Note: the PDK is modified. The flow below ran on IHP SG13G2 with a modified .lib file, in which the cells' delays, pin capacitances and power were randomly rescaled. The results are therefore not those of the original IHP SG13G2. The other PDK files (.lef, .gds, wire RC) are unchanged.

===== src/rtl/mem_pkg.sv =====
// ---------------------------------------------------------------------------
// mem_pkg
// Shared types for the memory access unit:
//   mem_size_e  - access size encoding as carried on ExMe_out_mem_size
//   mem_state_e - bus transaction FSM states
//   size_bytes  - number of bytes touched by an access of a given size
// ---------------------------------------------------------------------------
package mem_pkg;

  typedef enum logic [1:0] {
    BYTE  = 2'b00,
    HALF  = 2'b01,
    WORD  = 2'b10,
    DWORD = 2'b11
  } mem_size_e;

  typedef enum logic [1:0] {
    IDLE = 2'd0,
    REQ  = 2'd1,
    DONE = 2'd2
  } mem_state_e;

  function automatic logic [3:0] size_bytes(input mem_size_e size);
    case (size)
      BYTE:    return 4'd1;
      HALF:    return 4'd2;
      WORD:    return 4'd4;
      default: return 4'd8;
    endcase
  endfunction

endpackage


===== src/rtl/mem_lane_align.sv =====
// ---------------------------------------------------------------------------
// mem_lane_align
// Purely combinational lane steering between the pipeline and the data bus.
// Store side: replicates the right-justified store datum across every lane
// of its size and produces the byte enables for the addressed lane.
// Load side: extracts the addressed lane from the bus read data and sign- or
// zero-extends it to DATA_W.
// Ports:
//   i_size      access size (already legalised for the bus width)
//   i_idx       lane index, already truncated to size alignment
//   i_signed    1 = sign-extend loads
//   i_storeData right-justified store data
//   i_loadRaw   raw bus read data
//   o_storeData lane-replicated store data
//   o_be        byte enables
//   o_loadData  extended load result
// ---------------------------------------------------------------------------
module mem_lane_align
  import mem_pkg::*;
#(
  parameter int DATA_W = 32
) (
  input  mem_size_e                        i_size,
  input  logic [$clog2(DATA_W/8)-1:0]      i_idx,
  input  logic                             i_signed,
  input  logic [DATA_W-1:0]                i_storeData,
  input  logic [DATA_W-1:0]                i_loadRaw,
  output logic [DATA_W-1:0]                o_storeData,
  output logic [DATA_W/8-1:0]              o_be,
  output logic [DATA_W-1:0]                o_loadData
);

  localparam int BE_W = DATA_W / 8;

  logic [DATA_W-1:0] w_shifted;
  logic [DATA_W-1:0] w_lowMask;
  logic              w_signBit;

  // Extension is done with a mask rather than a replication so that a
  // word access on a 32-bit bus needs no zero-width replication.
  always_comb begin
    w_shifted   = i_loadRaw >> {i_idx, 3'b000};
    o_be        = '0;
    o_storeData = '0;
    w_lowMask   = '1;
    w_signBit   = 1'b0;
    case (i_size)
      BYTE: begin
        o_be        = BE_W'(1) << i_idx;
        o_storeData = {BE_W{i_storeData[7:0]}};
        w_lowMask   = DATA_W'(8'hFF);
        w_signBit   = w_shifted[7];
      end
      HALF: begin
        o_be        = BE_W'(2'b11) << i_idx;
        o_storeData = {(BE_W/2){i_storeData[15:0]}};
        w_lowMask   = DATA_W'(16'hFFFF);
        w_signBit   = w_shifted[15];
      end
      WORD: begin
        o_be        = BE_W'(4'hF) << i_idx;
        o_storeData = {(DATA_W/32){i_storeData[31:0]}};
        w_lowMask   = DATA_W'(32'hFFFF_FFFF);
        w_signBit   = w_shifted[31];
      end
      default: begin
        o_be        = '1;
        o_storeData = i_storeData;
        w_lowMask   = '1;
        w_signBit   = 1'b0;
      end
    endcase
    o_loadData = (w_shifted & w_lowMask) |
                 ({DATA_W{i_signed & w_signBit}} & ~w_lowMask);
  end

endmodule


===== src/rtl/mem_access_unit.sv =====
// ---------------------------------------------------------------------------
// mem_access_unit
// Pipeline memory stage: takes an access from the EX/MEM latch, runs one
// request/acknowledge transaction on a variable-latency data bus and returns
// sized, extended load data together with a one-cycle done pulse.
// Ports:
//   clk, rst_n              clock, asynchronous active-low reset
//   ExMe_out_*              access request from the EX/MEM latch
//   mem_data, done, fault   completion result back to the pipeline
//   stall                   hold request to the hazard unit
//   bus_*                   data bus master interface
// Build option:
//   MEM_MISALIGN_CHK_EN     when defined, accesses that are not size-aligned
//                           are faulted without touching the bus; otherwise
//                           the low address bits are dropped.
// ---------------------------------------------------------------------------
module mem_access_unit
  import mem_pkg::*;
#(
  parameter int DATA_W      = 32,
  parameter int ADDR_W      = 32,
  parameter int TIMEOUT_CYC = 256
) (
  input  logic                clk,
  input  logic                rst_n,
  input  logic [ADDR_W-1:0]   ExMe_out_alu_out,
  input  logic [DATA_W-1:0]   ExMe_out_reg_2,
  input  logic                ExMe_out_mem_wrt,
  input  logic                ExMe_out_mem_en,
  input  logic [1:0]          ExMe_out_mem_size,
  input  logic                ExMe_out_mem_signed,
  output logic [DATA_W-1:0]   mem_data,
  output logic                done,
  output logic                stall,
  output logic                fault,
  output logic                bus_req,
  output logic                bus_we,
  output logic [ADDR_W-1:0]   bus_addr,
  output logic [DATA_W-1:0]   bus_wdata,
  output logic [DATA_W/8-1:0] bus_be,
  input  logic                bus_ack,
  input  logic [DATA_W-1:0]   bus_rdata,
  input  logic                bus_err
);

  localparam int BE_W  = DATA_W / 8;
  localparam int LB    = $clog2(BE_W);
  localparam int CNT_W = $clog2(TIMEOUT_CYC);

  mem_state_e        r_state;
  mem_state_e        w_nextState;
  logic [CNT_W-1:0]  r_cnt;
  logic              r_busWe;
  logic [ADDR_W-1:0] r_busAddr;
  logic [DATA_W-1:0] r_busWdata;
  logic [BE_W-1:0]   r_busBe;
  mem_size_e         r_size;
  logic [LB-1:0]     r_idx;
  logic              r_signed;
  logic              r_wrt;
  logic [DATA_W-1:0] r_memData;
  logic              r_fault;

  mem_size_e         w_inSize;
  logic [LB-1:0]     w_sizeMask;
  logic [LB-1:0]     w_inIdx;
  logic              w_reject;
  logic              w_timeout;
  mem_size_e         w_alSize;
  logic [LB-1:0]     w_alIdx;
  logic              w_alSigned;
  logic [DATA_W-1:0] w_alWdata;
  logic [BE_W-1:0]   w_alBe;
  logic [DATA_W-1:0] w_alLoad;

  // A dword request on a 32-bit bus is downgraded to a word. The lane index
  // has its sub-size bits cleared so a misaligned access lands on the
  // enclosing aligned lane.
  always_comb begin
    w_inSize = mem_size_e'(ExMe_out_mem_size);
    if (DATA_W == 32 && w_inSize == DWORD) begin
      w_inSize = WORD;
    end
    w_sizeMask = LB'(size_bytes(w_inSize) - 4'd1);
    w_inIdx    = ExMe_out_alu_out[LB-1:0] & ~w_sizeMask;
  end

`ifdef MEM_MISALIGN_CHK_EN
  assign w_reject = (ExMe_out_alu_out[LB-1:0] & w_sizeMask) != '0;
`else
  assign w_reject = 1'b0;
`endif

  assign w_timeout = (r_cnt == CNT_W'(TIMEOUT_CYC - 1));

  // In IDLE the aligner sees the live request so the bus registers can be
  // loaded on the accepting edge; afterwards it sees the latched access so
  // the returning read data is extracted with the right lane and size.
  assign w_alSize   = (r_state == IDLE) ? w_inSize : r_size;
  assign w_alIdx    = (r_state == IDLE) ? w_inIdx : r_idx;
  assign w_alSigned = (r_state == IDLE) ? ExMe_out_mem_signed : r_signed;

  mem_lane_align #(
    .DATA_W (DATA_W)
  ) u_align (
    .i_size      (w_alSize),
    .i_idx       (w_alIdx),
    .i_signed    (w_alSigned),
    .i_storeData (ExMe_out_reg_2),
    .i_loadRaw   (bus_rdata),
    .o_storeData (w_alWdata),
    .o_be        (w_alBe),
    .o_loadData  (w_alLoad)
  );

  // State register.
  always_ff @(posedge clk or negedge rst_n) begin
    if (!rst_n) begin
      r_state <= IDLE;
    end else begin
      r_state <= w_nextState;
    end
  end

  // Next-state logic. DONE always returns to IDLE, which is what gives
  // back-to-back accesses their single idle cycle.
  always_comb begin
    w_nextState = r_state;
    case (r_state)
      IDLE: begin
        if (ExMe_out_mem_en) begin
          w_nextState = w_reject ? DONE : REQ;
        end
      end
      REQ: begin
        if (bus_ack || w_timeout) begin
          w_nextState = DONE;
        end
      end
      DONE:    w_nextState = IDLE;
      default: w_nextState = IDLE;
    endcase
  end

  // Access latches, bus registers, timeout counter and the result registers.
  // An ack takes priority over a timeout landing in the same cycle.
  always_ff @(posedge clk or negedge rst_n) begin
    if (!rst_n) begin
      r_cnt      <= '0;
      r_busWe    <= 1'b0;
      r_busAddr  <= '0;
      r_busWdata <= '0;
      r_busBe    <= '0;
      r_size     <= BYTE;
      r_idx      <= '0;
      r_signed   <= 1'b0;
      r_wrt      <= 1'b0;
      r_memData  <= '0;
      r_fault    <= 1'b0;
    end else begin
      case (r_state)
        IDLE: begin
          if (ExMe_out_mem_en) begin
            r_cnt      <= '0;
            r_size     <= w_inSize;
            r_idx      <= w_inIdx;
            r_signed   <= ExMe_out_mem_signed;
            r_wrt      <= ExMe_out_mem_wrt;
            r_busAddr  <= {ExMe_out_alu_out[ADDR_W-1:LB], {LB{1'b0}}};
            r_busWdata <= w_alWdata;
            r_busBe    <= w_alBe;
            if (w_reject) begin
              r_busWe   <= 1'b0;
              r_fault   <= 1'b1;
              r_memData <= '0;
            end else begin
              r_busWe   <= ExMe_out_mem_wrt;
            end
          end
        end
        REQ: begin
          if (bus_ack) begin
            r_busWe   <= 1'b0;
            r_fault   <= bus_err;
            r_memData <= (r_wrt || bus_err) ? '0 : w_alLoad;
          end else if (w_timeout) begin
            r_busWe   <= 1'b0;
            r_fault   <= 1'b1;
            r_memData <= '0;
          end else begin
            r_cnt <= r_cnt + CNT_W'(1);
          end
        end
        default: begin
        end
      endcase
    end
  end

  // bus_req is decoded from the state register so the asynchronous reset
  // drops it immediately.
  assign bus_req   = (r_state == REQ);
  assign bus_we    = r_busWe;
  assign bus_addr  = r_busAddr;
  assign bus_wdata = r_busWdata;
  assign bus_be    = r_busBe;
  assign done      = (r_state == DONE);
  assign fault     = r_fault;
  assign mem_data  = r_memData;
  assign stall     = ExMe_out_mem_en & ~done;

endmodule


===== config.mk =====
export PLATFORM = ihp-sg13g2
export DESIGN_NAME = mem_access_unit
export DESIGN_NICKNAME = d
export VERILOG_FILES = /design/src/rtl/mem_pkg.sv /design/src/rtl/mem_lane_align.sv /design/src/rtl/mem_access_unit.sv
export SDC_FILE = /design/constraint.sdc
export NUM_CORES = 1
export LEC_CHECK = 0
export ABC_AREA = 1
export BUFFER_PORTS_ARGS = -buffer_cell sg13g2_buf_2
export CAP_MARGIN = 20
export CELL_PAD_IN_SITES_DETAIL_PLACEMENT = 0
export CELL_PAD_IN_SITES_GLOBAL_PLACEMENT = 2
export CORE_MARGIN = 25
export CORE_UTILIZATION = 33
export CTS_BUF_LIST = sg13g2_buf_16
export CTS_CLUSTER_DIAMETER = 60
export DETAILED_ROUTE_END_ITERATION = 8
export GPL_TIMING_DRIVEN = 0
export LIB_FILES = /design/modified/sg13g2_stdcell_typ_1p20V_25C.lib
export PLACE_DENSITY = 0.78
export SYNTH_ARGS = -nofsm -noshare
export SYNTH_HDL_FRONTEND = slang
export SYNTH_HIERARCHICAL = 1
export SYNTH_SLANG_ARGS = --single-unit

===== constraint.sdc =====
create_clock -name clk -period 1.8 [get_ports clk]
set_clock_uncertainty 0.2 [all_clocks]
set_input_delay 0.36 -clock clk [delete_from_list [all_inputs] [get_ports clk]]
set_output_delay 0.36 -clock clk [all_outputs]
set_load 0.01 [all_outputs]

===== ihp-sg13g2_excerpts/config.mk =====
# Excerpt of ihp-sg13g2/config.mk
# A value set with ?= is a default, which the design's own settings replace.
export DONT_USE_CELLS += \
sg13g2_lgcp_1 \
sg13g2_sighold \
sg13g2_slgcp_1 \
sg13g2_dfrbp_2
export IO_PLACER_V ?= Metal2
export IO_PLACER_H ?= Metal3
export CORE_MARGIN ?= 17.5
export PLACE_DENSITY ?= 0.65
export MIN_ROUTING_LAYER    ?= Metal2
export MAX_ROUTING_LAYER    ?= Metal5

===== ihp-sg13g2_excerpts/tech.lef =====
# Excerpt of ihp-sg13g2/lef/sg13g2_tech.lef
LAYER Metal2
  TYPE ROUTING ;
  DIRECTION VERTICAL ;
  PITCH 0.48 ;
  WIDTH 0.20 ;
END Metal2
LAYER Metal3
  TYPE ROUTING ;
  DIRECTION HORIZONTAL ;
  PITCH 0.42 ;
  WIDTH 0.20 ;
END Metal3
LAYER Metal4
  TYPE ROUTING ;
  DIRECTION VERTICAL ;
  PITCH 0.48 ;
  WIDTH 0.20 ;
END Metal4
LAYER Metal5
  TYPE ROUTING ;
  DIRECTION HORIZONTAL ;
  PITCH 0.42 ;
  WIDTH 0.20 ;
END Metal5
# Excerpt of ihp-sg13g2/lef/sg13g2_stdcell.lef
SITE CoreSite
  CLASS CORE ;
  SIZE 0.48 BY 3.78 ;
END CoreSite

===== ihp-sg13g2_excerpts/setRC.tcl =====
# Excerpt of ihp-sg13g2/setRC.tcl
# kohm/um and pF/um, for estimates until the routed wires are extracted.
set_layer_rc -layer Metal2 -resistance 2.53519E-03 -capacitance 1.69121E-04
set_layer_rc -layer Metal3 -resistance 1.54329E-03 -capacitance 1.82832E-04
set_layer_rc -layer Metal4 -resistance 6.31424E-04 -capacitance 1.66454E-04
set_layer_rc -layer Metal5 -resistance 6.84051E-04 -capacitance 8.57431E-05
set_wire_rc -signal -resistance 2.07259E-03 -capacitance 1.73072E-04
set_wire_rc -clock -resistance 2.48603E-03 -capacitance 1.44812E-04

===== ihp-sg13g2_excerpts/modified/cells.lib =====
/* Modified .lib (not the original IHP SG13G2 values) */
/* An excerpt, not the whole library; the values are the modified ones that the flow read. Cells:
   for some kinds of gate, the type with the most instances after synthesis of the first run. It
   also covers part of the worst setup path after layout of the first run. Some of that path's arcs
   have their delay table, with only the index points near the path's slews and loads. Of an arc's
   conditions, only those that set its delay on the path are kept. Further tables are examples, with
   their first few index points only. Other cells, attributes and tables are omitted. */
/* /design/modified/sg13g2_stdcell_typ_1p20V_25C.lib (modified) */
library (sg13g2_stdcell_typ_1p20V_25C) {
  delay_model : table_lookup;
  capacitive_load_unit (1,pf);
  leakage_power_unit : "1pW";
  time_unit : "1ns";
  voltage_unit : "1V";
  nom_voltage : 1.2;
  power_lut_template (POWER_7x7ds1) {
    variable_1 : input_transition_time;
    variable_2 : total_output_net_capacitance;
  }
  lu_table_template (TIMING_DELAY_7x7ds1) {
    variable_1 : input_net_transition;
    variable_2 : total_output_net_capacitance;
  }
  power_lut_template (passive_POWER_7x1ds1) {
    variable_1 : input_transition_time;
  }
  cell (sg13g2_a21oi_1) {
    area : 9.072;
    cell_leakage_power : 133.938;
    pin (Y) {
      direction : "output";
      function : "!((A1*A2)+B1)";
    }
    pin (A1) {
      direction : "input";
      capacitance : 0.00337559;
      rise_capacitance : 0.00334423;
      fall_capacitance : 0.00340695;
    }
    pin (A2) {
      direction : "input";
      capacitance : 0.00341543;
      rise_capacitance : 0.00346732;
      fall_capacitance : 0.00336354;
    }
    pin (B1) {
      direction : "input";
      capacitance : 0.00322368;
      rise_capacitance : 0.00330266;
      fall_capacitance : 0.00314472;
    }
  }
  cell (sg13g2_a21oi_2) {
    area : 14.5152;
    pin (Y) {
      direction : "output";
      function : "!((A1*A2)+B1)";
      timing () {
        related_pin : "B1";
        timing_sense : negative_unate;
        timing_type : combinational;
        when : "(A1 * !A2)";
        cell_fall (TIMING_DELAY_7x7ds1) {
          index_1 ("0.0186, 0.0966");
          index_2 ("0.0468, 0.078, 0.1296");
          values ( \
            "0.0532151, 0.0781337, 0.119339", \
            "0.0863914, 0.113485, 0.15554" \
          );
        }
      }
    }
    pin (A1) {
      direction : "input";
      capacitance : 0.0065106;
      rise_capacitance : 0.00644908;
      fall_capacitance : 0.00657212;
    }
    pin (A2) {
      direction : "input";
      capacitance : 0.00680991;
      rise_capacitance : 0.00691192;
      fall_capacitance : 0.0067079;
    }
    pin (B1) {
      direction : "input";
      capacitance : 0.00631692;
      rise_capacitance : 0.00647545;
      fall_capacitance : 0.00615839;
    }
  }
  cell (sg13g2_buf_2) {
    area : 9.072;
    cell_leakage_power : 401.214;
    pin (X) {
      direction : "output";
      function : "A";
    }
    pin (A) {
      direction : "input";
      capacitance : 0.00358839;
      rise_capacitance : 0.00364831;
      fall_capacitance : 0.00352846;
    }
  }
  cell (sg13g2_buf_8) {
    area : 23.5872;
    pin (X) {
      direction : "output";
      function : "A";
      timing () {
        related_pin : "A";
        timing_sense : positive_unate;
        timing_type : combinational;
        cell_fall (TIMING_DELAY_7x7ds1) {
          index_1 ("0.0186, 0.0966, 0.174");
          index_2 ("0.001, 0.1872");
          values ( \
            "0.064932, 0.132442", \
            "0.103204, 0.17196", \
            "0.128685, 0.19967" \
          );
        }
      }
    }
    pin (A) {
      direction : "input";
      capacitance : 0.0117351;
      rise_capacitance : 0.0119311;
      fall_capacitance : 0.0115391;
    }
  }
  cell (sg13g2_dfrbpq_1) {
    area : 48.9888;
    cell_leakage_power : 699.407;
    pin (Q) {
      direction : "output";
      function : "IQ";
    }
    pin (CLK) {
      direction : "input";
      capacitance : 0.00304665;
      rise_capacitance : 0.00326629;
      fall_capacitance : 0.0027904;
      internal_power () {
        rise_power (passive_POWER_7x1ds1) {
          index_1 ("0.0186, 0.0966, 0.174");
          values ( \
            "0.0108259, 0.0104473, 0.0104732" \
          );
        }
      }
    }
    pin (D) {
      direction : "input";
      capacitance : 0.00156158;
      rise_capacitance : 0.00155048;
      fall_capacitance : 0.00157269;
    }
    pin (RESET_B) {
      direction : "input";
      capacitance : 0.00559533;
      rise_capacitance : 0.00560625;
      fall_capacitance : 0.00558622;
    }
    ff (IQ,IQN) {
      clear : "RESET_B'";
      clocked_on : "CLK";
      next_state : "D";
    }
  }
  cell (sg13g2_dfrbpq_2) {
    area : 50.8032;
    pin (Q) {
      direction : "output";
      function : "IQ";
      timing () {
        related_pin : "CLK";
        timing_sense : non_unate;
        timing_type : rising_edge;
        cell_fall (TIMING_DELAY_7x7ds1) {
          index_1 ("0.0186, 0.0966");
          index_2 ("0.001, 0.0468, 0.078");
          values ( \
            "0.133437, 0.183335, 0.211382", \
            "0.163498, 0.213339, 0.241417" \
          );
        }
      }
    }
    pin (CLK) {
      direction : "input";
      capacitance : 0.00305697;
      rise_capacitance : 0.00327698;
      fall_capacitance : 0.00280028;
    }
    pin (D) {
      direction : "input";
      capacitance : 0.00156561;
      rise_capacitance : 0.00155466;
      fall_capacitance : 0.00157656;
    }
    pin (RESET_B) {
      direction : "input";
      capacitance : 0.00564379;
      rise_capacitance : 0.00565519;
      fall_capacitance : 0.0056343;
    }
    ff (IQ,IQN) {
      clear : "RESET_B'";
      clocked_on : "CLK";
      next_state : "D";
    }
  }
  cell (sg13g2_inv_1) {
    area : 5.4432;
    cell_leakage_power : 74.9738;
    pin (Y) {
      direction : "output";
      function : "!(A)";
    }
    pin (A) {
      direction : "input";
      capacitance : 0.00372769;
      rise_capacitance : 0.00379496;
      fall_capacitance : 0.00366042;
    }
  }
  cell (sg13g2_inv_4) {
    area : 10.8864;
    pin (Y) {
      direction : "output";
      function : "!(A)";
      timing () {
        related_pin : "A";
        timing_sense : negative_unate;
        timing_type : combinational;
        cell_fall (TIMING_DELAY_7x7ds1) {
          index_1 ("0.0186, 0.0966");
          index_2 ("0.001, 0.0936, 0.156");
          values ( \
            "0.0148008, 0.065624, 0.0973181", \
            "0.0291021, 0.107086, 0.141565" \
          );
        }
      }
    }
    pin (A) {
      direction : "input";
      capacitance : 0.0145874;
      rise_capacitance : 0.014849;
      fall_capacitance : 0.0143257;
    }
  }
  cell (sg13g2_mux2_1) {
    area : 18.144;
    cell_leakage_power : 438.483;
    pin (X) {
      direction : "output";
      function : "(!S*A0)+(S*A1)";
      timing () {
        related_pin : "A0";
        timing_sense : positive_unate;
        timing_type : combinational;
        cell_rise (TIMING_DELAY_7x7ds1) {
          index_1 ("0.0186, 0.0966, 0.174");
          index_2 ("0.001, 0.0234");
          values ( \
            "0.068431, 0.1296", \
            "0.0991918, 0.160649", \
            "0.120124, 0.182355" \
          );
        }
      }
      internal_power () {
        related_pin : "S";
        rise_power (POWER_7x7ds1) {
          index_1 ("0.0186, 0.0966, 0.174");
          index_2 ("0.001, 0.0234, 0.039");
          values ( \
            "0.00707988, 0.00737675, 0.0073982", \
            "0.00700864, 0.00729045, 0.007336", \
            "0.0069843, 0.00721089, 0.00725894" \
          );
        }
      }
    }
    pin (A0) {
      direction : "input";
      capacitance : 0.00289177;
      rise_capacitance : 0.00293593;
      fall_capacitance : 0.0028476;
    }
    pin (A1) {
      direction : "input";
      capacitance : 0.00299999;
      rise_capacitance : 0.00304398;
      fall_capacitance : 0.00295601;
    }
    pin (S) {
      direction : "input";
      capacitance : 0.00525232;
      rise_capacitance : 0.00530045;
      fall_capacitance : 0.00520419;
    }
  }
  cell (sg13g2_nand2_1) {
    area : 7.2576;
    cell_leakage_power : 120.243;
    pin (Y) {
      direction : "output";
      function : "!(A*B)";
      timing () {
        related_pin : "A";
        timing_sense : negative_unate;
        timing_type : combinational;
        cell_rise (TIMING_DELAY_7x7ds1) {
          index_1 ("0.0186, 0.0966");
          index_2 ("0.001, 0.0234");
          values ( \
            "0.0174929, 0.0668824", \
            "0.0336533, 0.099725" \
          );
        }
      }
      internal_power () {
        related_pin : "B";
        rise_power (POWER_7x7ds1) {
          index_1 ("0.0186, 0.0966");
          index_2 ("0.001, 0.0234, 0.039");
          values ( \
            "0.00147698, 0.00158869, 0.00157", \
            "0.00136147, 0.00148561, 0.00148955" \
          );
        }
      }
    }
    pin (A) {
      direction : "input";
      capacitance : 0.00352083;
      rise_capacitance : 0.00357172;
      fall_capacitance : 0.00346995;
    }
    pin (B) {
      direction : "input";
      capacitance : 0.00363331;
      rise_capacitance : 0.00377716;
      fall_capacitance : 0.00348944;
    }
  }
  cell (sg13g2_nor2_1) {
    area : 7.2576;
    cell_leakage_power : 118.581;
    pin (Y) {
      direction : "output";
      function : "!(A+B)";
    }
    pin (A) {
      direction : "input";
      capacitance : 0.00322312;
      rise_capacitance : 0.00319291;
      fall_capacitance : 0.00325333;
    }
    pin (B) {
      direction : "input";
      capacitance : 0.0030942;
      rise_capacitance : 0.00317234;
      fall_capacitance : 0.00301606;
    }
  }
  cell (sg13g2_nor2_2) {
    area : 10.8864;
    pin (Y) {
      direction : "output";
      function : "!(A+B)";
      timing () {
        related_pin : "A";
        timing_sense : negative_unate;
        timing_type : combinational;
        cell_rise (TIMING_DELAY_7x7ds1) {
          index_1 ("0.0186, 0.0966, 0.174");
          index_2 ("0.001, 0.0234");
          values ( \
            "0.0263944, 0.071156", \
            "0.0420278, 0.0917217", \
            "0.0499756, 0.107689" \
          );
        }
      }
    }
    pin (A) {
      direction : "input";
      capacitance : 0.00615152;
      rise_capacitance : 0.00610306;
      fall_capacitance : 0.00619998;
    }
    pin (B) {
      direction : "input";
      capacitance : 0.00594058;
      rise_capacitance : 0.00609619;
      fall_capacitance : 0.00578496;
    }
  }
  cell (sg13g2_o21ai_1) {
    area : 9.072;
    cell_leakage_power : 178.562;
    pin (Y) {
      direction : "output";
      function : "!((A1+A2)*B1)";
      timing () {
        related_pin : "A1";
        timing_sense : negative_unate;
        timing_type : combinational;
        cell_rise (TIMING_DELAY_7x7ds1) {
          index_1 ("0.0186, 0.0966, 0.174");
          index_2 ("0.001, 0.0234");
          values ( \
            "0.0808782, 0.270589", \
            "0.115371, 0.309799", \
            "0.1378, 0.343356" \
          );
        }
      }
    }
    pin (A1) {
      direction : "input";
      capacitance : 0.00377614;
      rise_capacitance : 0.00387988;
      fall_capacitance : 0.00367239;
    }
    pin (A2) {
      direction : "input";
      capacitance : 0.00374147;
      rise_capacitance : 0.00395084;
      fall_capacitance : 0.0035321;
    }
    pin (B1) {
      direction : "input";
      capacitance : 0.00359479;
      rise_capacitance : 0.00369557;
      fall_capacitance : 0.003494;
    }
  }
  cell (sg13g2_tielo) {
    area : 7.2576;
    cell_leakage_power : 109.911;
    pin (L_LO) {
      direction : "output";
      function : "0";
    }
  }
}

The following results are with the modified .lib, not the original.
# --- The excerpt's cells in the synthesized netlist of the first run ---
synth_cells_by_type:
  columns: ["lib_cell", "n", "total_area_um2"]
  rows:
  - ["nand2_1", 121, 878.2]
  - ["dfrbpq_1", 116, 5682.7]
  - ["inv_1", 87, 473.6]
  - ["mux2_1", 74, 1342.7]
  - ["nor2_1", 73, 529.8]
  - ["a21oi_1", 33, 299.4]
  - ["o21ai_1", 27, 244.9]
  - ["buf_2", 19, 172.4]
  - ["buf_8", 7, 165.1]
  - ["nor2_2", 4, 43.5]
  - ["inv_4", 3, 32.7]
  - ["tielo", 1, 7.3]
  - ["other types (13)", 155, 1453.0]
  - ["all cells", 720, 11325.1]

# --- Cell delays on the worst setup path of the routed design of the first run ---
# With extracted wires. A load is pins plus wire; the timer also models wire resistance, so a delay can differ from the table's value at that load.
layout_launch:
  path_kind: "flip-flop to flip-flop"
  launch_clock_arrival_ns: 0.3359
layout_arcs:
  columns: ["lib_cell", "pins", "edges", "wire_delay_in_ns", "in_slew_ns", "fanout", "load_pF", "cell_delay_ns"]
  rows:
  - ["dfrbpq_2", "CLK->Q", "rise->fall", 0.0000, 0.0196, 2, 0.0172, 0.1513]
  - ["nor2_2", "A->Y", "fall->rise", 0.0003, 0.0313, 2, 0.0210, 0.0693]
  - ["inv_2", "A->Y", "rise->fall", 0.0006, 0.0694, 2, 0.0171, 0.0491]
  - ["buf_8", "A->X", "fall->fall", 0.0001, 0.0364, 7, 0.0417, 0.0885]
  - ["nor2_2", "A->Y", "fall->rise", 0.0000, 0.0314, 1, 0.0072, 0.0414]
  - ["a21oi_2", "B1->Y", "rise->fall", 0.0001, 0.0328, 4, 0.0520, 0.0629]
  - ["inv_4", "A->Y", "fall->rise", 0.0007, 0.1171, 3, 0.0218, 0.0508]
  - ["buf_8", "A->X", "rise->rise", 0.0003, 0.0403, 2, 0.0302, 0.0801]
  - ["buf_16", "A->X", "rise->rise", 0.0004, 0.0294, 3, 0.0160, 0.0661]
  - ["nand3_1", "B->Y", "rise->fall", 0.0002, 0.0191, 2, 0.0146, 0.1043]
  - ["nor3_2", "B->Y", "fall->rise", 0.0003, 0.1088, 1, 0.0096, 0.0880]
  - ["nor3_2", "A->Y", "rise->fall", 0.0002, 0.0676, 1, 0.0068, 0.0360]
  - ["nor2b_2", "A->Y", "fall->rise", 0.0001, 0.0236, 2, 0.0232, 0.0659]
  - ["inv_4", "A->Y", "rise->fall", 0.0002, 0.0737, 5, 0.0327, 0.0484]
  - ["buf_8", "A->X", "fall->fall", 0.0008, 0.0363, 3, 0.0326, 0.0850]
  - ["buf_16", "A->X", "fall->fall", 0.0005, 0.0283, 8, 0.0464, 0.0780]
  - ["nand2_1", "A->Y", "fall->rise", 0.0002, 0.0252, 1, 0.0047, 0.0272]
  - ["nand2_1", "B->Y", "rise->fall", 0.0000, 0.0279, 1, 0.0082, 0.0527]
  - ["nor3_1", "B->Y", "fall->rise", 0.0001, 0.0596, 1, 0.0055, 0.0839]
  - ["nor2_1", "A->Y", "rise->fall", 0.0001, 0.0794, 1, 0.0043, 0.0372]
  - ["inv_1", "A->Y", "fall->rise", 0.0000, 0.0236, 1, 0.0047, 0.0298]
layout_path_end:
  t_arrival_ns: 1.7372
  required_ns: 1.8454
  setup_slack_ns: 0.1082

The following results are with the modified .lib, not the original.
==> key figures, run 1 <==
Final layout
  – Area Overhead vs Synth: 50.5%
  – Fill count: 1972
  – Multi-input logic area: 4700 sq um
  – Finished Cell Area: 17000 sq um
  – Register area: 5680 sq um
  – Final Util: 0.508
  – # diodes: 0
  – Layout net count: 1201
  – Share of layout cells above drive strength 1: 0.308
  – Fin cells: 1106

Placed design
  – Port buffer count: 207
  – Pre-CTS setup slack: -575 ps
  – Post-placement cell area: 13700 sq um
  – Cells after DPL: 989
  – GPL Wtd Cong: 0.587
  – Dpl hpwl: 26300 microns

Timing
  – Unrepaired setup endpoints after global routing: true
  – Final Hold Slack: 29.5 ps
  – Slew HR: 0.882
  – Slew Limit Fails: 0
  – Worst slew pin tran: 297 ps
  – Setup violators final: 0
  – Final worst setup slack: 108 ps
  – Fin crit share: 0.940
  – Final hold vios: 0
  – Max Fclk: 0.591 GHz
  – Max-fanout violation count: 1
  – Crit path time final: 1690 ps

Drt
  – Via count: 5869
  – Avg WL per Cell: 30.3 microns
  – Post-route DRC: 0
  – Routed wire length: 33500 microns
  – ANT nets after route: 0
  – Via density: 5.31
  – First-pass iteration count of the detailed router: 4
  – Iter 0 DRT Violations: 194

Critical path
  – CP cell instances: nor2_2 > inv_2 > buf_8 > nor2_2 > a21oi_2 > inv_4 > buf_8 > buf_16 > nand3_1 > nor3_2 > nor3_2 > nor2b_2 > inv_4 > buf_8 > buf_16 > nand2_1 > nand2_1 > nor3_1 > nor2_1 > inv_1
  – CP Capture Type: register
  – WP buf/inv: 9
  – Arrival time worst endpoint: 1740 ps
  – RR Endpoint: mem_data[23]
  – Top cell by count, worst path: buf_8
  – CP Launch Type: register
  – Worst reg2reg setup slack: 110 ps
  – R2R Path Start: r_state[1]
  – Crit-path leading delay family: simple AND/OR/NAND/NOR gates
  – WP data required: 1850 ps
  – Critical path peak fanout: 8
  – CP peak stage delay: 150 ps
  – Stages on worst setup path: 20
  – Critical path type: register to register
  – Worst reg2reg path depth: 20
  – Crit path launch: r_state[1]
  – CP endpoint: mem_data[23]
  – Slowest CP cell: dfrbpq_2

Clocking
  – CTS tree: done
  – H-tree Lvls: 5
  – CTS sink cnt: 116
  – Worst-path clk slew: 20 ps
  – Worst skew pair latency: 340 ps
  – Root Buffer: buf_16
  – Clock Tree Buf Depth: 3
  – CTS Buf Count: 49

Floorplanning
  – Die height: 235 microns
  – Site row count: 48
  – Num ports: 210
  – Die area: 55300 sq um
  – Initial Util: 0.338
  – Die width: 235 microns
  – Tapcells: 0
  – Core area: 33500 sq um

Synth
  – Mapped cell area: 11300 sq um
  – Post-synthesis xor/xnor area fraction: 0
  – Synthesized flop and latch total: 116
  – Largest family of logic cells by synthesized area: simple AND/OR/NAND/NOR gates
  – Gate Count Post-Synth: 720
  – Seq/Total Area, Yosys: 0.502
  – Dominant synthesized flop cell: dfrbpq_1
  – Netlist cell types: 25
  – Mux cell area share after synthesis: 0.119
  – Yosys warnings: 4
  – Compound-gate portion of the synthesized area: 0.0567
  – Post-Syn Area per Cell: 15.7 sq um
  – Simple-gate share of the synthesized area: 0.232

Run
  – Maxcap violations: 0

Power and ir drop
  – Pwr Density: 761 nW/um^2
  – Leak pwr: 2.21 uW
  – Peak supply drop: 17.5 mV

Hold path
  – Type of the tightest min-delay check: register to register

GRT
  – Metal4 usage: 0
  – Busiest grt layer: Metal2
  – Metal3 Usage GRT: 0.150
  – Pin count of the biggest net entering global routing: 17
  – Tot GR Track Use: 0.0807
  – Vias in the first global route: 6523
  – Grt Metal2 use: 0.175
  – First-pass GRT wire length: 48900 microns
  – Global-route congestion overflow total: 0
  – Initial antenna violation count: 0

Status
  – Failing checks: max-fanout violations
  – Status: finished with violations
## flip-flops by register name, indices dropped and copies added (netlist names)
name and flops:
r_state 2, r_wrt 1, r_cnt 8, bus_addr 30
mem_data 32, bus_we 1, r_signed 1, fault 1
bus_be 4, bus_wdata 32, r_size 2, r_idx 2
## synth_stat cells, types with 3 or more instances
master / number / share of area
a21oi_1: 33 / 0.026
nor2_1: 73 / 0.047
nand2_1: 121 / 0.078
nand3_1: 17 / 0.014
inv_4: 3 / 0.0029
nor2_2: 4 / 0.0038
nor2b_1: 48 / 0.038
buf_2: 19 / 0.015
dfrbpq_1: 116 / 0.50
inv_1: 87 / 0.042
buf_8: 7 / 0.015
nor3_2: 5 / 0.0072
o21ai_1: 27 / 0.022
nor3_1: 44 / 0.035
a22oi_1: 9 / 0.0086
nand2b_1: 5 / 0.0040
mux2_1: 74 / 0.12
buf_4: 3 / 0.0038
buf_1: 18 / 0.012
## how the worst min path moves through the flow
stage	startpoint	endpoint	slack, ps	cells past startpoint
after floorplan	r_size[1]	r_size[1]	10	2
after global placement	r_size[1]	r_size[1]	20	2
after detailed placement	r_size[1]	r_size[1]	20	2
after CTS	ExMe_out_mem_size[1]	r_idx[0]	3	4
after global routing	ExMe_out_mem_size[1]	r_idx[0]	30	4
final	r_size[1]	r_size[1]	30	2
## worst reg2reg max path, stage by stage (launching register included)
cell      delay [ps]
dfrbpq_2         150
nor2_2            70
inv_2             50
buf_8             90
nor2_2            40
a21oi_2           60
inv_4             50
buf_8             80
buf_16            70
nand3_1          100
nor3_2            90
nor3_2            40
nor2b_2           70
inv_4             50
buf_8             90
buf_16            80
nand2_1           30
nand2_1           50
nor3_1            80
nor2_1            40
inv_1             30
## timing repair
item / in CTS / in global routing
endpoints found under the setup margin: 48 / 49
endpoints found under the hold margin: 35 / 1
setup buffers: 3 / 17
hold buffers: 35 / 1
resized for setup: 32 / 37
pin swaps: 3 / 9
## metrics by stage
stage / setup TNS (ps) / total power (uW)
after floorplan: 0 / 7120
after global placement: -66630 / 8490
after detailed placement: -21790 / 8630
after CTS: 0 / 12900
after global routing: -119 / 13700
final: 0 / 13000
## cells in the final DEF, fill, tap and decap left out, drive strengths merged, types with 2 or more instances in the layout
cell         netlist  final
a21oi             33     33
a22oi              9      9
buf               47    384
dfrbpq           116    116
dlygate4sd3        0     36
inv               91    103
mux2              74     74
nand2            123    123
nand2b             5      5
nand3             17     17
nor2              77     77
nor2b             49     49
nor3              49     49
o21ai             27     27
tielo              1      2
## kinds of logic after synthesis
group,count (synthesis)
and+or+nand+nor,322
DFF,116
muxes,74
other,1
buffers and inverters,138
AOI/OAI and AO/OA,69
## where the power goes
part / switching [uW] / internal [uW] / total (uW)
sequential: 391 / 4790 / 5180
clock: 1570 / 2490 / 4070
combinational: 2250 / 1470 / 3720
total: 4220 / 8760 / 13000
## metal layers
layer	vias to the layer above	wire length, microns
Metal1	3152	-
Metal3	43	17200
Metal2	2672	16000
Metal4	2	238
Metal5	-	11
## final cells by class
cell class,instances,share of cell area
flip-flops and latches,116,0.333
inverters,91,0.0304
clock buffers,49,0.130
repair buffers,324,0.194
clock inverters,12,0.00383
multi-input cells,465,0.276
plain buffers,47,0.0315
tie cells,2,0.000852
Note: power is estimated with default switching activity, not from simulation.
==> inputs of run 2 (changes only) <==
--- a/config.mk
+++ b/config.mk
@@ -15,9 +15,10 @@
 export CTS_BUF_LIST = sg13g2_buf_16
 export CTS_CLUSTER_DIAMETER = 60
 export DETAILED_ROUTE_END_ITERATION = 8
-export GPL_TIMING_DRIVEN = 0
+export GPL_TIMING_DRIVEN = 1
+export HOLD_SLACK_MARGIN = 0.08
 export LIB_FILES = /design/modified/sg13g2_stdcell_typ_1p20V_25C.lib
-export PLACE_DENSITY = 0.78
+export PLACE_DENSITY = 0.93
 export SYNTH_ARGS = -nofsm -noshare
 export SYNTH_HDL_FRONTEND = slang
 export SYNTH_HIERARCHICAL = 1
The following results are with the modified .lib, not the original.
==> run 2 against run 1 <==
- the run still ends with max-fanout violations unresolved
- design area is 8.2% higher
- core utilization increased by 4.2 points
- global-route usage up 0.20 points
- maximum frequency grew 0.52%
- die area is the same
- count of clock-buffer cells in the layout did not move
- register-to-register slack improved by 30 ps
- final cell count rose by 8.8%
- critical path depth is 2 lower
- critical endpoint is now mem_data[22]
==> key figures, run 2 (synthesized netlist as in run 1, its figures left out) <==
Timing
  – Worst slew pin tran: 267 ps
  – Max-fanout violation count: 1
  – Unrepaired setup endpoints after global routing: false
  – Final worst setup slack: 117 ps
  – Fin crit share: 0.935
  – Max Fclk: 0.594 GHz
  – Final hold vios: 0
  – Crit path time final: 1680 ps
  – Slew Limit Fails: 0
  – Setup violators final: 0
  – Slew HR: 0.893
  – Setup_tns: 0 ps

GRT
  – Vias in the first global route: 6808
  – Initial antenna violation count: 0
  – Pin count of the biggest net entering global routing: 17
  – Global-route congestion overflow total: 0
  – First-pass GRT wire length: 51000 microns
  – Tot GR Track Use: 0.0827

Drt
  – Via density: 5.27
  – DRT Metal2 WL: 18400 microns
  – ANT nets after route: 0
  – Via count: 6342
  – Avg WL per Cell: 28.9 microns
  – Metal4 WL: 626 microns
  – First-pass iteration count of the detailed router: 4
  – Routed wire length: 34700 microns
  – Metal3 routed WL: 15700 microns
  – Post-route DRC: 0
  – Iter 0 DRT Violations: 316

Power and ir drop
  – Peak supply drop: 14.3 mV
  – Leak pwr: 2.16 uW
  – Pwr Density: 730 nW/um^2

Final layout
  – Multi-input logic area: 4630 sq um
  – Final Util: 0.550
  – Finished Cell Area: 18400 sq um
  – Commonest non-fill, non-tap cell in the layout: buf_2
  – Area Overhead vs Synth: 62.9%
  – Layout net count: 1298
  – Fill count: 1771
  – Most frequent cells in the layout: buf_2, dlygate4sd3_1, nand2_1, dfrbpq_1, inv_1
  – Share of layout cells above drive strength 1: 0.248
  – Register area: 5680 sq um
  – # diodes: 0

Hold path
  – Hold depth: 1
  – Type of the tightest min-delay check: register to register
  – Worst Hold End: bus_addr[5]
  – HP Start: bus_addr[5]

Placed design
  – Port buffer count: 207
  – Pre-CTS setup slack: -139 ps
  – Dpl hpwl: 24300 microns
  – GPL Wtd Cong: 0.578
  – Post-placement cell area: 13600 sq um

Floorplanning
  – Site row count: 48
  – Initial Util: 0.338
  – Die area: 55300 sq um
  – Core area: 33500 sq um
  – Die height: 235 microns
  – Tapcells: 0
  – Num ports: 210
  – Die width: 235 microns

Critical path
  – Critical path peak fanout: 8
  – WP data required: 1840 ps
  – RR Endpoint: bus_wdata[29]
  – R2R Path Start: r_state[0]
  – Worst reg2reg path depth: 9
  – CP Capture Type: register
  – Arrival time worst endpoint: 1720 ps
  – CP Launch Type: input pin
  – Worst reg2reg setup slack: 140 ps
  – Critical path type: input pin to register

Clocking
  – Root Buffer: buf_16
  – CTS Buf Count: 49
  – CTS tree: done
  – Clock Tree Buf Depth: 3
  – # Post-CTS Setup Buffers: 0
  – H-tree Lvls: 5
  – Worst skew pair latency: 330 ps
  – Worst-path clk slew: 20 ps
  – CTS sink cnt: 116

Status
  – Status: finished with violations
  – Failing checks: max-fanout violations

Run
  – Maxcap violations: 0
run 2: area by class of cell:
type	instances	share of cell area
Inverter	91	0.0279
Timing Repair Buffer	468	0.288
Multi-Input combinational cell	465	0.251
Clock buffer	49	0.120
Clock inverter	12	0.00354
Tie cell	2	0.000787
Sequential cell	116	0.308
run 2: per-layer routing:
layer   vias up  GRT usage  share of wire
Metal3      106      0.134           0.45
Metal1     3347          -              -
Metal5        -          0              0
Metal4        0   0.000713          0.018
Metal2     2889      0.203           0.53
run 2: critical path, stage by stage:
cell and delay [ps]:
dlygate4sd3_1 390, buf_2 100, a21oi_1 50, a21oi_1 100, inv_2 80, nor2_2 40, nand2_1 40, nor2b_1 50
nor2b_1 50, nor3_2 30, nor2b_2 70, inv_4 60, buf_8 90, nand2_1 30, nand2_1 50, nor3_1 80
nor2_1 40, inv_1 30
run 2: how the worst max path moves through the flow:
stage	start	to	slack, ps	cells past startpoint
6_report	ExMe_out_alu_out[1]	mem_data[22]	120	18
5_1_grt	r_state[1]	bus_wdata[29]	1	9
4_1_cts	r_state[1]	bus_wdata[28]	30	10
3_5_place_dp	ExMe_out_mem_size[0]	mem_data[10]	-140	15
3_3_place_gp	ExMe_out_mem_size[1]	bus_wdata[25]	-20	9
2_1_floorplan	ExMe_out_alu_out[0]	mem_data[10]	130	14
run 2: stage by stage:
stage | std cells | power, uW | hold WS, ps
global route | 1203 | 14200 | 80.4
global placement | 986 | 8490 | 21.2
floorplan | 721 | 7120 | 13.1
CTS | 1198 | 13400 | 80.2
finish | 1203 | 13500 | 69.1
detailed placement | 987 | 8530 | 22.0
run 2: power by group:
part,switching (uW),internal (uW)
Clock,1580,2490
Combinational,2320,1870
Sequential,405,4790
Total,4300,9160
run 2: what timing repair did:
item,CTS,global route
setup endpoints to repair,0,18
hold buffers,150,5
gates resized for setup,0,11
hold endpoints to repair,92,7
==> inputs of run 3 (changes only) <==
--- a/config.mk
+++ b/config.mk
@@ -5,13 +5,13 @@
 export SDC_FILE = /design/constraint.sdc
 export NUM_CORES = 1
 export LEC_CHECK = 0
-export ABC_AREA = 1
+export ABC_AREA = 0
 export BUFFER_PORTS_ARGS = -buffer_cell sg13g2_buf_2
 export CAP_MARGIN = 20
 export CELL_PAD_IN_SITES_DETAIL_PLACEMENT = 0
 export CELL_PAD_IN_SITES_GLOBAL_PLACEMENT = 2
 export CORE_MARGIN = 25
-export CORE_UTILIZATION = 33
+export CORE_UTILIZATION = 34
 export CTS_BUF_LIST = sg13g2_buf_16
 export CTS_CLUSTER_DIAMETER = 60
 export DETAILED_ROUTE_END_ITERATION = 8
The following results are with the modified .lib, not the original.
==> run 3 against run 2 <==
- flip-flop and latch count is the same
- sequential share of layout area grew 1.1 points
- count of clock-buffer cells in the layout is the same
- routed wire length shrank 9.1%
- largest power group unchanged
- synthesized area shrank 7.0%
- total power shrank 2.2%
- non-clock buffer count shrank 4
- critical path type is now register to register
- the run still ends with max-fanout violations unresolved
- global-route usage shrank 0.10 points
- final cell count shrank 13%
- synthesized cell count shrank 22%
- largest cell class unchanged
==> key figures, run 3 <==
Placed design
  – Dpl hpwl: 22400 microns
  – Post-placement cell area: 12900 sq um
  – GPL Wtd Cong: 0.577
  – Port buffer count: 207
  – Pre-CTS setup slack: -273 ps

Final layout
  – Area Overhead vs Synth: 69.2%
  – Finished Cell Area: 17800 sq um
  – Share of layout cells above drive strength 1: 0.288
  – Layout net count: 1145
  – # diodes: 0
  – Final Util: 0.585
  – Most frequent cells in the layout: buf_2, dlygate4sd3_1, dfrbpq_1, mux2_1, o21ai_1
  – Commonest non-fill, non-tap cell in the layout: buf_2

GRT
  – Pin count of the biggest net entering global routing: 17
  – First-pass GRT wire length: 46600 microns
  – Initial antenna violation count: 0
  – Tot GR Track Use: 0.0816
  – Vias in the first global route: 6140
  – Global-route congestion overflow total: 0

Synth
  – Count leader, synth: dfrbpq_1
  – Commonest cells in the netlist: dfrbpq_1, mux2_1, o21ai_1
  – Yosys warnings: 4
  – Dominant synthesized flop cell: dfrbpq_1
  – Largest cells by area after synthesis: dfrbpq_1, mux2_1, o21ai_1
  – Post-Syn Area per Cell: 18.7 sq um
  – Netlist cell types: 28
  – Yosys top cell area share: 0.540
  – Seq/Total Area, Yosys: 0.540
  – Mapped cell area: 10500 sq um
  – Synthesized flop and latch total: 116
  – Gate Count Post-Synth: 563
  – Largest area contributor in the netlist: dfrbpq_1

Timing
  – Setup_tns: 0 ps
  – Max-fanout violation count: 1
  – Final hold vios: 0
  – Setup violators final: 0
  – Slew Limit Fails: 0
  – Slew HR: 0.808
  – Fin crit share: 0.958
  – Crit path time final: 1730 ps
  – Worst slew pin tran: 482 ps
  – Unrepaired setup endpoints after global routing: false
  – Final worst setup slack: 74.7 ps
  – Max Fclk: 0.580 GHz

Power and ir drop
  – P_sw: 3930 uW
  – Clk pwr share: 0.310
  – Logic gate share of total power: 0.284
  – Peak supply drop: 11.0 mV
  – Reg power frac: 0.406
  – Pwr Density: 739 nW/um^2
  – Net Sw Frac: 0.298
  – Leak pwr: 1.87 uW
  – Internal cell power: 9230 uW

Floorplanning
  – Die width: 226 microns
  – Die height: 226 microns
  – Site row count: 46
  – Num ports: 210
  – Tapcells: 0
  – Initial Util: 0.346
  – Core area: 30500 sq um
  – Die area: 51100 sq um

Drt
  – Post-route DRC: 0
  – Via density: 5.32
  – Via count: 5584
  – Routed wire length: 31600 microns
  – First-pass iteration count of the detailed router: 4
  – ANT nets after route: 0
  – Avg WL per Cell: 30.1 microns
  – Iter 0 DRT Violations: 211

Clocking
  – Clock Tree Buf Depth: 3
  – CTS Buf Count: 49
  – CTS sink cnt: 116
  – H-tree Lvls: 5
  – Worst skew pair latency: 320 ps
  – CTS tree: done
  – Root Buffer: buf_16
  – Worst-path clk slew: 20 ps

Critical path
  – WP data required: 1830 ps
  – Top cell by count, worst path: buf_2
  – CP Capture Type: register
  – WP buf/inv: 3
  – Arrival time worst endpoint: 1760 ps
  – CP cell instances: nor2_2 > mux2_2 > buf_2 > buf_2 > o21ai_1 > mux2_1 > dlygate4sd3_1
  – Slowest CP cell: dlygate4sd3_1
  – Critical path peak fanout: 8
  – Critical path type: register to register
  – CP Launch Type: register
  – Crit-path leading delay family: buffers and inverters
  – CP peak stage delay: 380 ps

Status
  – Failing checks: max-fanout violations
  – Status: finished with violations

Hold path
  – Type of the tightest min-delay check: register to register

Run
  – Maxcap violations: 0
-- run 3: kinds of logic (layout without fill, tap and decap cells) --
kind of cell / Yosys count / count (layout) / synth area share
buffers and inverters: 86 / 572 / 0.0603
DFF: 116 / 116 / 0.540
AOI/OAI and AO/OA: 122 / 122 / 0.112
muxes: 106 / 106 / 0.183
other: 1 / 2 / 0.000689
and+or+nand+nor: 132 / 132 / 0.105
-- run 3: path summary, 6_finish.rpt --
| kind | cells past startpoint | from | end | slack [ps] |
|---|---|---|---|---|
| max | 7 | r_state[0] | bus_wdata[30] | 70 |
| max in group asynchronous | 4 | rst_n | bus_wdata[26] | 450 |
| min | 2 | mem_data[3] | mem_data[3] | 80 |
| max reg2reg | 7 | r_state[0] | bus_wdata[30] | 70 |
| min in group asynchronous | 2 | rst_n | mem_data[29] | 470 |
| min reg2reg | 2 | mem_data[3] | mem_data[3] | 80 |
-- run 3: repair_timing --
action                     4_1_cts  5_1_grt
hold endpoints to repair       102        3
setup endpoints to repair        1        6
pin swaps                        0        1
hold buffers                   157        3
resized for setup                1        5
setup buffers                    0        4
-- run 3: power groups by stage --
stage	registers (uW)	logic [uW]	clock network [uW]
after global placement	5350	2880	0
after detailed placement	5370	2890	0
after floorplan	5450	1410	0
final	5340	3740	4080
after CTS	5320	3720	4100
after global routing	5440	4120	4270
-- run 3: worst register-to-register path, stage by stage (launching register included) --
cell,delay (ps)
dfrbpq_1,160
nor2_2,120
mux2_2,240
buf_2,140
buf_2,140
o21ai_1,150
mux2_1,110
dlygate4sd3_1,380
-- run 3: final cells by class --
class | count | area (sq um)
Clock buffer | 49 | 2220
Clock inverter | 12 | 65.3
Fill cell | 1565 | 12600
Inverter | 47 | 267
Multi-Input combinational cell | 360 | 4210
Sequential cell | 116 | 5680
Tie cell | 2 | 14.5
Timing Repair Buffer | 464 | 5360
-- run 3: per-layer routing --
layer,part of all wire,routed length [microns],up-vias,global-route usage
Metal1,-,-,2974,-
Metal2,0.53,16800,2562,0.198
Metal3,0.46,14500,48,0.134
Metal4,0.0082,259,0,0.00120
Metal5,0,0,-,0
-- run 3: per-stage QoR --
step	total power, uW	instances	hold WS (ps)
2_1_floorplan	6860	564	11.7
3_3_place_gp	8220	825	22.5
3_5_place_dp	8260	826	24.9
4_1_cts	13100	1044	80.1
5_1_grt	13800	1050	84.8
6_report	13200	1050	75.8
